--- config.mk ---
export PLATFORM = ihp-sg13g2
export DESIGN_NAME = truth_table_scanner
export DESIGN_NICKNAME = d
export VERILOG_FILES = /design/src/rtl/truth_table_scanner.sv
export SDC_FILE = /design/constraint.sdc
export NUM_CORES = 1
export LEC_CHECK = 0
export ABC_AREA = 1
export BUFFER_PORTS_ARGS = -buffer_cell sg13g2_buf_2
export CORE_MARGIN = 22
export CORE_UTILIZATION = 50
export DETAILED_ROUTE_END_ITERATION = 16
export PLACE_DENSITY = 0.72
export SLEW_MARGIN = 20
export SYNTH_ARGS = -nofsm -noshare
export SYNTH_HDL_FRONTEND = slang
export SYNTH_SLANG_ARGS = --single-unit
--- constraint.sdc ---
create_clock -name clk -period 1.6 [get_ports clk]
set_clock_uncertainty 0.15 [all_clocks]
set_input_delay 0.08 -clock clk [delete_from_list [all_inputs] [get_ports clk]]
set_output_delay 0.08 -clock clk [all_outputs]
set_load 0.1 [all_outputs]
--- src/rtl/truth_table_scanner.sv ---
// Sweeps all 16 input vectors through external C/D/E function blocks and
// captures their truth tables plus per-function ones-counts.
//
// state  | meaning
// IDLE   | waiting for start; vector, tables and counts hold their values
// DRIVE  | vector = index held for SETTLE cycles so the functions can settle
// SAMPLE | one cycle: capture c/d/e into table bit [index] and update counts
// FIN    | one cycle: done pulse, valid already set, back to IDLE
module truth_table_scanner #(
  parameter int SETTLE = 1
) (
  input  logic        clk,
  input  logic        reset,
  input  logic        start,
  input  logic        abort,
  output logic        x,
  output logic        y,
  output logic        w,
  output logic        z,
  input  logic        c,
  input  logic        d,
  input  logic        e,
  output logic [15:0] tab_c,
  output logic [15:0] tab_d,
  output logic [15:0] tab_e,
  output logic [4:0]  cnt_c,
  output logic [4:0]  cnt_d,
  output logic [4:0]  cnt_e,
  output logic        busy,
  output logic        done,
  output logic        valid
);

  localparam logic [1:0] IDLE   = 2'd0;
  localparam logic [1:0] DRIVE  = 2'd1;
  localparam logic [1:0] SAMPLE = 2'd2;
  localparam logic [1:0] FIN    = 2'd3;

  // Settle timer counts down to zero; loading SETTLE-1 gives exactly SETTLE DRIVE cycles.
  localparam logic [3:0] SETTLE_LOAD = 4'(SETTLE - 1);

  logic [1:0] state;
  logic [3:0] index;
  logic [3:0] timer;

  always_ff @(posedge clk) begin
    if (reset) begin
      state <= IDLE;
      index <= 4'd0;
      timer <= 4'd0;
      tab_c <= 16'd0;
      tab_d <= 16'd0;
      tab_e <= 16'd0;
      cnt_c <= 5'd0;
      cnt_d <= 5'd0;
      cnt_e <= 5'd0;
      valid <= 1'b0;
    end else begin
      case (state)
        IDLE: begin
          if (start && !abort) begin
            index <= 4'd0;
            timer <= SETTLE_LOAD;
            tab_c <= 16'd0;
            tab_d <= 16'd0;
            tab_e <= 16'd0;
            cnt_c <= 5'd0;
            cnt_d <= 5'd0;
            cnt_e <= 5'd0;
            valid <= 1'b0;
            state <= DRIVE;
          end
        end
        DRIVE: begin
          if (abort) begin
            state <= IDLE;
          end else if (timer == 4'd0) begin
            state <= SAMPLE;
          end else begin
            timer <= timer - 4'd1;
          end
        end
        SAMPLE: begin
          if (abort) begin
            state <= IDLE;
          end else begin
            tab_c[index] <= c;
            tab_d[index] <= d;
            tab_e[index] <= e;
            cnt_c <= cnt_c + {4'd0, c};
            cnt_d <= cnt_d + {4'd0, d};
            cnt_e <= cnt_e + {4'd0, e};
            if (index == 4'd15) begin
              // The vector stays at 15 so IDLE keeps showing the last driven value.
              valid <= 1'b1;
              state <= FIN;
            end else begin
              index <= index + 4'd1;
              timer <= SETTLE_LOAD;
              state <= DRIVE;
            end
          end
        end
        default: begin
          state <= IDLE;
        end
      endcase
    end
  end

  assign {x, y, w, z} = index;
  assign busy = (state == DRIVE) || (state == SAMPLE);
  assign done = (state == FIN);

endmodule

==> flow_summary_export.csv, run 1 <==
group,metric,value,unit
placed_design,dp_cells,556,
logic_synthesis,synthCells,395,
logic_synthesis,synth_area_per_cell,16.0,um^2
flow_run,cap_violations,0,
global_routing,grt_usage,7.62,%
min_path,hold_path_end,"tab_d[15]",
worst_setup_path,endpoint_kind,"output port",
layout,seq_area,3630,um^2
worst_setup_path,rr_worst_depth,8,
layout,stdcell_area,8120,um^2
route,wl_metal3,5770,um
cts,clkLatencyLatePin,0.33,ns
timing,rsz0062_at_grt,"false",
worst_setup_path,crit_arrival,1.21,ns
timing,slew_headroom,90.7,%
cts,cts_setup_buffers,0,
logic_synthesis,synth_ff_type,"dfrbpq_1",
timing,drv_slew,0,
timing,worstMarginPinSlew,0.233,ns
route,vias,3108,
worst_setup_path,cp_num_buf_inv,4,
timing,finalSetupViolations,0,
floorplanning,pin_count,77,
placed_design,gp_congestion,0.531,
layout,drive_above_1_share,18.1,%
timing,max_freq,696,MHz
placed_design,hpwlAfterDp,10200,um
route,drcViolationCount,0,
run_status,run_status,"complete, but fails checks",
logic_synthesis,ys_ff_latch,74,
floorplanning,dieArea,24400,um^2
worst_setup_path,start_kind,"flop",
cts,cts_root_buffer,"buf_4",
worst_setup_path,reg2reg_from,"state[1]",
logic_synthesis,ys_top_cells_by_area,"dfrbpq_1, nand2_1, nor2_1",
run_status,violations,"fanout limit",
worst_setup_path,critPathSlowestCell,"dfrbpq_1",
worst_setup_path,cp_max_fo,6,
route,first_pass_iters,4,
worst_setup_path,critical_path_class,"reg -> out",
min_path,min_from,"start",
logic_synthesis,syn-cell-area,6310,um^2
worst_setup_path,cp_top_family,"buffers and inverters",
cts,cts_inserted_buffers,17,
timing,final.setup.tns,0,ns
global_routing,grt_pass1_wl,20600,um
cts,clockBufferDepth,2,
timing,setup_slack,0.163,ns
route,drt-metal2-wl,6940,um
global_routing,grt_pass1_vias,3232,
timing,whs,0.0179,ns
timing,final_hold_viol_count,0,
logic_synthesis,synth-seq-area-share,57.4,%
min_path,min_path_type,"in -> reg",
cts,cts_tree,"done",
min_path,hold_path_depth,7,
worst_setup_path,critical_path_required,1.37,ns
layout,final_nets,590,
power,ir_drop,8.28,mV
layout,syn2layout_area_growth,28.7,%
route,routed_wirelength,13000,um
layout,nFillCells,667,
global_routing,antenna_found_initial,0,
floorplanning,fp-row-count,29,
placed_design,dpl_cell_area,7560,um^2
worst_setup_path,cp_cell_sequence,"buf_1 -> nand2_1 -> inv_1 -> nor2_1 -> inv_1 -> buf_4",
worst_setup_path,r2r_end,"tab_d[0]",
logic_synthesis,yosysTopAreaCellShare,57.4,%
cts,clk_pin_slew,0.04,ns
logic_synthesis,ys_warn_count,1,
floorplanning,start_util,51.5,%
power,power_density,492,nW/um^2
worst_setup_path,r2r_slack,0.17,ns
layout,multi_input_area,2360,um^2
route,wire_per_inst,22.1,um
route,ant_nets,0,
cts,cts-htree-levels,4,
cts,clock-sinks,74,
timing,period_needed,1.44,ns
global_routing,grt_max_degree,17,
worst_setup_path,cpPeakStageDelay,0.23,ns
power,p_leak,291,nW
layout,stdcell_count,587,
logic_synthesis,synth_top_cell_by_area,"dfrbpq_1",
route,wl_metal4,269,um
floorplanning,dieHeight,156,um
layout,antennaDiodeCount,0,
route,drt_iter0_markers,165,
placed_design,dp_slack,0.189,ns
timing,drv_fanout,1,
placed_design,portBuffers,76,
floorplanning,n_tap_cell,0,
logic_synthesis,synth.distinct_cells,24,
route,via_per_inst,5.29,
floorplanning,core_area,12300,um^2
worst_setup_path,crit_top_cell,"inv_1",
timing,fin_crit_sh,89.8,%
floorplanning,die_w,156,um
global_routing,grt_overflow,0,
==> per-layer routing <==
layer / part of all wire, % / GRT usage [%] / up-vias
Metal1: - / - / 1674
Metal2: 53 / 19.6 / 1381
Metal3: 44 / 11.8 / 53
Metal4: 2.1 / 0.0571 / 0
Metal5: 0 / 0 / -
==> tightest hold or removal path, cell delays in order <==
cell,delay [ns]
buf_2,0.06
inv_1,0.05
a21oi_2,0.07
nand2_2,0.05
nor2_1,0.05
o21ai_1,0.08
nor2_1,0.03
==> where the power goes <==
| group | switching, W | internal (W) |
|---|---|---|
| Sequential | 0.0000118 | 0.00253 |
| Combinational | 0.000152 | 0.0000580 |
| Clock | 0.000489 | 0.000764 |
| Total | 0.000653 | 0.00335 |
==> cell usage after synthesis, types with 2 or more instances <==
cell type and n:
nor2_1 60, dfrbpq_1 74, a21oi_1 45, nor2_2 3, buf_2 2, inv_1 24
nand2_1 82, buf_1 10, o21ai_1 25, nand2_2 2, nor2b_1 10, nand4_1 3
xnor2_1 3, nor3_1 20, a22oi_1 17, nor2b_2 2, nand3_1 6
==> registers in the layout (all words and copies together), names as in the netlist, 2 cells and up <==
register	cells
index	4
cnt_c	5
cnt_d	5
timer	4
tab_d	16
cnt_e	5
state	2
tab_e	16
tab_c	16
==> through the flow <==
step	power (W)	utilization, %
after floorplan	0.00271	-
after global placement	0.00275	61.7
after detailed placement	0.00275	61.7
after global routing	0.00413	66.3
final	0.00400	66.3
after CTS	0.00403	66.2
==> how the worst max path moves through the flow <==
stage	start	end	cells past startpoint
2_1_floorplan	index[2]	tab_c[15]	7
3_3_place_gp	state[1]	tab_d[12]	8
3_5_place_dp	state[1]	tab_d[0]	8
4_1_cts	state[1]	busy	6
5_1_grt	state[1]	busy	6
6_report	state[1]	busy	6
==> timing repair <==
item	4_1_cts	5_1_grt
resized for setup	0	1
setup endpoints to repair	0	1
hold buffers	8	0
hold endpoints to repair	22	0
==> layout make-up <==
class,instances,area share [%]
tie cells,74,6.61
multi-input cells,280,29.1
clock inverters,6,0.402
clock buffers,17,4.82
flip-flops and latches,74,44.6
inverters,26,1.92
repair buffers,110,12.5
==> cells by family (layout without fill, tap and decap cells) <==
family	Yosys count	count (layout)	share of synthesized area (%)
xor+xnor	3	3	0.690
other cells	1	74	0.115
buf+inv	40	159	5.00
flops	74	74	57.4
compound gates	88	88	13.2
simple gates	189	189	23.5
==> placed cells by master (no fill, tap or decap) <==
cell / Yosys / final
buf_2: 2 / 77
a22oi_1: 17 / 17
buf_4: 0 / 2
buf_8: 1 / 16
nor3_2: 1 / 1
nor2_1: 60 / 60
nor2b_1: 10 / 10
xnor2_1: 3 / 3
nand4_1: 3 / 3
dfrbpq_1: 74 / 74
nor2b_2: 2 / 2
inv_1: 24 / 30
tiehi: 1 / 74
o21ai_1: 25 / 25
inv_2: 1 / 1
nand2_2: 2 / 2
nor2_2: 3 / 3
inv_8: 1 / 1
nand2_1: 82 / 82
nor3_1: 20 / 20
a21oi_2: 1 / 1
a21oi_1: 45 / 45
buf_1: 10 / 24
dlygate4sd3_1: 0 / 8
nand3_1: 6 / 6
No activity file was read; power rests on OpenSTA's default activity.
==> run 2, diff against run 1 <==
REMOVE_ABC_BUFFERS = 1   (was not set)
==> run 2 against run 1 <==
The run still ends with fanout limit unresolved. Sequential cell count unchanged. Via count increased by 2.7%. Worst setup slack got worse by 0.012 ns. Sequential power about the same. Combinational power is essentially flat. Die area unchanged. Register-to-register slack lost 0.02 ns. Largest power group unchanged.
==> flow_summary_export.csv, run 2 (same netlist as run 1, synthesis figures left out) <==
group,metric,value,unit
layout,seq_area,3630,um^2
floorplanning,core_area,12300,um^2
timing,final.setup.tns,0,ns
timing,fin_crit_sh,90.5,%
layout,final_common_cell,"nand2_1",
global_routing,grt_pass1_wl,20900,um
layout,final_util,66.1,%
power,ir_drop,8.42,mV
cts,clock-sinks,74,
worst_setup_path,cp_max_fo,8,
layout,syn2layout_area_growth,28.5,%
timing,rsz0062_at_grt,"false",
floorplanning,dieHeight,156,um
power,power_frac_seq,63.5,%
cts,cts-htree-levels,4,
timing,drv_slew,0,
global_routing,antenna_found_initial,0,
route,vias,3191,
worst_setup_path,cp_cell_sequence,"o21ai_1 -> nor2_2 -> buf_2 -> buf_2 -> o21ai_1 -> a22oi_1 -> nor2_1",
cts,cts_inserted_buffers,17,
global_routing,grt_pass1_vias,3233,
placed_design,portBuffers,76,
route,drt_iter0_markers,143,
worst_setup_path,start_kind,"flop",
power,p_leak,292,nW
global_routing,grt_max_degree,17,
layout,nFillCells,657,
cts,cts_root_buffer,"buf_4",
power,power.share.switching,16.3,%
timing,final_hold_viol_count,0,
worst_setup_path,cpPeakStageDelay,0.30,ns
floorplanning,n_tap_cell,0,
placed_design,dpl_cell_area,7550,um^2
timing,drv_fanout,1,
power,power_density,493,nW/um^2
cts,cts_setup_buffers,0,
cts,clkLatencyLatePin,0.33,ns
power,finalPower,0.00400,W
layout,antennaDiodeCount,0,
layout,stdcell_area,8110,um^2
layout,mostFrequentLayoutCells,"nand2_1, buf_2, dfrbpq_1, tiehi, nor2_1",
route,routed_wirelength,13500,um
placed_design,gp_congestion,0.504,
floorplanning,fp-row-count,29,
global_routing,grt_overflow,0,
cts,cts_tree,"done",
route,wire_per_inst,23.1,um
power,p_clk_share,31.3,%
timing,max_freq,690,MHz
min_path,min_path_type,"reg -> reg",
placed_design,hpwlAfterDp,10500,um
worst_setup_path,crit_arrival,1.51,ns
power,comb_power_share,5.2,%
route,ant_nets,0,
cts,postCtsResizedCells,0,
route,drcViolationCount,0,
placed_design,dp_slack,0.208,ns
power,p_switching,0.000653,W
worst_setup_path,critical_path_class,"reg -> reg",
floorplanning,die_w,156,um
floorplanning,start_util,51.5,%
layout,final_nets,588,
layout,reg_top3,"tab_c x16, tab_d x16, tab_e x16",
timing,period_needed,1.45,ns
timing,setup_slack,0.152,ns
floorplanning,dieArea,24400,um^2
route,via_per_inst,5.45,
cts,clockBufferDepth,2,
flow_run,cap_violations,0,
timing,worstMarginPinSlew,0.226,ns
layout,multi_input_area,2360,um^2
worst_setup_path,endpoint_kind,"flop",
timing,slew_headroom,91.0,%
power,p_int,0.00334,W
run_status,violations,"fanout limit",
route,first_pass_iters,5,
layout,drive_above_1_share,18.5,%
global_routing,grt_usage,7.78,%
cts,clk_pin_slew,0.03,ns
worst_setup_path,critPathSlowestCell,"dfrbpq_1",
run_status,run_status,"complete, but fails checks",
floorplanning,pin_count,77,
worst_setup_path,critical_path_required,1.66,ns
timing,finalSetupViolations,0,
cts,postCtsHoldBufs,8,
[run 2: changes by cell type in the layout (fill, tap and decap cells not counted), sizes merged]
cell | previous run | this run
buf | 119 | 117
[run 2: per-stage QoR]
stage          std cells  hold WS, ns
6_report             585        0.144
5_1_grt              585        0.164
4_1_cts              585        0.149
3_5_place_dp         554        0.140
3_3_place_gp         554        0.137
2_1_floorplan        454      -0.0173
[run 2: power by group through the flow]
stage                     Combinational, W  Clock (W)  Sequential [W]
after global placement            0.000189          0         0.00256
after global routing              0.000231    0.00136         0.00254
after detailed placement          0.000192          0         0.00256
after CTS                         0.000204    0.00128         0.00254
final                             0.000209    0.00125         0.00254
after floorplan                   0.000103          0         0.00259
[run 2: final timing paths]
path / from / end / slack [ns] / cells after the start
min: cnt_d[3] / cnt_d[3] / 0.14 / 2
max: state[1] / tab_e[0] / 0.15 / 7
max reg2reg: state[1] / tab_e[0] / 0.15 / 7
min reg2reg: cnt_d[3] / cnt_d[3] / 0.14 / 2
[run 2: cell type report]
| type | instances | share of cell area (%) |
|---|---|---|
| clock inverter | 6 | 0.403 |
| sequential | 74 | 44.7 |
| timing repair buffer | 108 | 12.4 |
| clock buffer | 17 | 4.83 |
| tie | 74 | 6.62 |
| inverter | 26 | 1.92 |
| multi-input combinational | 280 | 29.2 |
[run 2: worst max-delay path: cells and delay by family (launching register included)]
family / cells / cell delay [ns]
and+or+nand+nor: 2 / 0.17
DFF: 1 / 0.30
AOI/OAI and AO/OA: 3 / 0.38
buffers and inverters: 2 / 0.32
[run 2: layer usage]
layer / routed length [um] / track usage (%) / share of wire [%] / vias up
Metal3: 5480 / 11.3 / 41 / 89
Metal1: - / - / - / 1672
Metal2: 7490 / 21.1 / 55 / 1425
Metal4: 503 / 0 / 3.7 / 5
Metal5: 53 / 0 / 0.39 / -
==> run 3, diff against run 2 <==
ABC_AREA = not set   (was 1)
PLACE_DENSITY = 0.7   (was 0.72)
SKIP_CTS_REPAIR_TIMING = 1   (was not set)
==> run 3 against run 2 <==
Sequential power is essentially flat. Cell count is 11% higher. Wire length increased by 15%. Area after synthesis is 22% higher. Non-clock buffer count is 24 higher. Worst setup slack improved by 0.038 ns. Combinational power fell by 16%. Synthesized cell count grew 16%. The flow finishes with violations (hold timing, fanout limit). Via count grew 19%. Sequential cell count is the same. Total power decreased by 0.85%. Largest cell class unchanged.
==> flow_summary_export.csv, run 3 <==
group,metric,value,unit
power,p_switching,0.000647,W
floorplanning,dieHeight,168,um
power,power_density,433,nW/um^2
worst_setup_path,cp_max_fo,8,
worst_setup_path,cpPeakStageDelay,0.23,ns
timing,period_needed,1.41,ns
route,wl_metal3,6870,um
layout,stdcell_count,648,
cts,clock-sinks,74,
cts,clk_pin_slew,0.03,ns
power,p_clk_share,32.2,%
cts,clkLatencyLatePin,0.34,ns
route,drt-metal2-wl,7960,um
logic_synthesis,synth_area_per_cell,16.8,um^2
timing,fin_crit_sh,88.1,%
cts,clockBufferDepth,2,
power,comb_power_share,4.4,%
route,ant_nets,0,
timing,final_hold_viol_count,1,
logic_synthesis,ys_ff_latch,74,
logic_synthesis,synth-seq-area-share,46.9,%
flow_run,cap_violations,0,
logic_synthesis,syn-cell-area,7730,um^2
run_status,run_status,"complete, but fails checks",
logic_synthesis,synth_comb_area_leader,"simple AND/OR/NAND/NOR gates",
layout,mostFrequentLayoutCells,"buf_2, dfrbpq_1, tiehi, nand2_1, a21oi_1",
placed_design,dp_cells,620,
global_routing,grt_max_degree,17,
worst_setup_path,endpoint_kind,"output port",
timing,drv_slew,0,
min_path,min_path_type,"in -> reg",
timing,rsz0062_at_grt,"false",
logic_synthesis,ys_warn_count,1,
route,drt_iter0_markers,194,
logic_synthesis,synth.distinct_cells,37,
layout,stdcell_area,9150,um^2
route,wire_per_inst,24.0,um
logic_synthesis,ys_top_cells_by_area,"dfrbpq_1, a21oi_1, nand2_1",
logic_synthesis,synth_commonest_cells,"dfrbpq_1, a21oi_1, nand2_1",
timing,finalSetupViolations,0,
route,highest_layer,"Metal4",
global_routing,grt_pass1_vias,3814,
placed_design,hpwlAfterDp,12300,um
route,via_per_inst,5.85,
power,p_leak,405,nW
layout,syn2layout_area_growth,18.4,%
logic_synthesis,synth_ff_type,"dfrbpq_1",
worst_setup_path,cp_cell_sequence,"buf_1 -> buf_1 -> xor2_1 -> buf_2",
worst_setup_path,crit_arrival,1.18,ns
logic_synthesis,yosysTopAreaCellShare,46.9,%
cts,cts_root_buffer,"buf_4",
layout,antennaDiodeCount,0,
floorplanning,fp-row-count,32,
floorplanning,die_w,168,um
worst_setup_path,cp_top_family,"buffers and inverters",
global_routing,antenna_found_initial,0,
timing,worstMarginPinSlew,0.328,ns
placed_design,gp_congestion,0.530,
floorplanning,n_tap_cell,0,
logic_synthesis,yosysMostFrequentCell,"dfrbpq_1",
floorplanning,pin_count,77,
logic_synthesis,synth_top_cell_by_area,"dfrbpq_1",
floorplanning,dieArea,28300,um^2
worst_setup_path,critPathSlowestCell,"buf_2",
floorplanning,start_util,51.6,%
global_routing,grt_usage,7.58,%
worst_setup_path,crit_top_cell,"buf_1",
route,wl_metal4,738,um
timing,whs,-0.0142,ns
power,power.share.switching,16.3,%
worst_setup_path,start_kind,"flop",
global_routing,grt_pass1_wl,24800,um
timing,max_freq,709,MHz
route,first_pass_iters,4,
layout,drive_above_1_share,18.5,%
layout,final_nets,651,
cts,cts_tree,"done",
logic_synthesis,synth-simple-area-share,26.2,%
route,routed_wirelength,15600,um
layout,final_common_cell,"buf_2",
route,vias,3788,
worst_setup_path,cp_num_buf_inv,3,
floorplanning,core_area,15000,um^2
route,drcViolationCount,0,
cts,cts_inserted_buffers,17,
placed_design,portBuffers,76,
worst_setup_path,critical_path_required,1.37,ns
power,power_frac_seq,63.4,%
power,p_int,0.00332,W
logic_synthesis,synthCells,459,
global_routing,grt_overflow,0,
cts,cts-htree-levels,4,
run_status,violations,"hold timing, fanout limit",
logic_synthesis,synth_xor_area_share,3.01,%
timing,drv_fanout,1,
worst_setup_path,critical_path_class,"reg -> out",
timing,slew_headroom,86.9,%
logic_synthesis,synth-compound-area-share,14.4,%
logic_synthesis,synth_mux_area_share,0,%
power,ir_drop,4.96,mV
layout,reg_top3,"tab_c x16, tab_d x16, tab_e x16",
placed_design,dpl_cell_area,8640,um^2
## run 3: cell types whose count changed in the layout (fill, tap and decap cells not counted), moves of 12 or more
cell	previous run	this run
and2_1	0	40
nor2_1	60	31
buf_1	20	48
nand2_1	82	57
a22oi_1	17	35
inv_1	30	13
nor4_2	0	14
a21oi_1	45	57
nor3_1	20	8
## run 3: per-layer routing
metal,up-vias,global-route usage (%)
Metal1,1967,-
Metal3,118,12.0
Metal5,-,0
Metal4,0,0
Metal2,1703,19.1
## run 3: through the flow
stage / utilization, % / total power [W] / setup slack, ns / TNS (ns)
after CTS: 60.5 / 0.00398 / 0.159 / 0
after detailed placement: 57.7 / 0.00270 / 0.264 / 0
after global routing: 61.1 / 0.00409 / 0.0596 / 0
after floorplan: - / 0.00263 / -0.534 / -31.58
after global placement: 57.7 / 0.00270 / 0.291 / 0
final: 61.1 / 0.00396 / 0.190 / 0
## run 3: cells by family after synthesis
group	Yosys count
AOI/OAI and AO/OA	112
xor gates and xnor gates	16
buffers and inverters	46
DFF	74
other	1
and+or+nand+nor	210
## run 3: path summary, 6_finish.rpt
check / startpoint / to / slack [ns] / depth (start not counted)
hold / removal: start / timer[0] / -0.01 / 5
setup reg to reg: index[0] / tab_d[1] / 0.23 / 5
hold reg to reg: timer[3] / timer[3] / 0.13 / 2
setup / recovery: state[1] / busy / 0.19 / 4
## run 3: final cells by class
type                    instances  area, um^2
fillers                       822        5830
repair buffers                132        1150
flip-flops and latches         74        3630
tie cells                      74         537
inverters                       7        38.1
clock buffers                  17         392
clock inverters                 6        32.7
multi-input cells             338        3370
## run 3: tightest hold or removal path: stages
cell and delay [ns]:
buf_2 0.07, nor2_1 0.12, nor4_1 0.08, a21oi_1 0.05
nor2_1 0.04
## run 3: power by group through the flow
| stage | clock [W] | combinational, W | sequential (W) |
|---|---|---|---|
| 6_report | 0.00128 | 0.000176 | 0.00251 |
| 5_1_grt | 0.00138 | 0.000193 | 0.00251 |
| 4_1_cts | 0.00130 | 0.000166 | 0.00251 |
| 3_5_place_dp | 0 | 0.000165 | 0.00254 |
| 3_3_place_gp | 0 | 0.000161 | 0.00254 |
| 2_1_floorplan | 0 | 0.0000775 | 0.00256 |
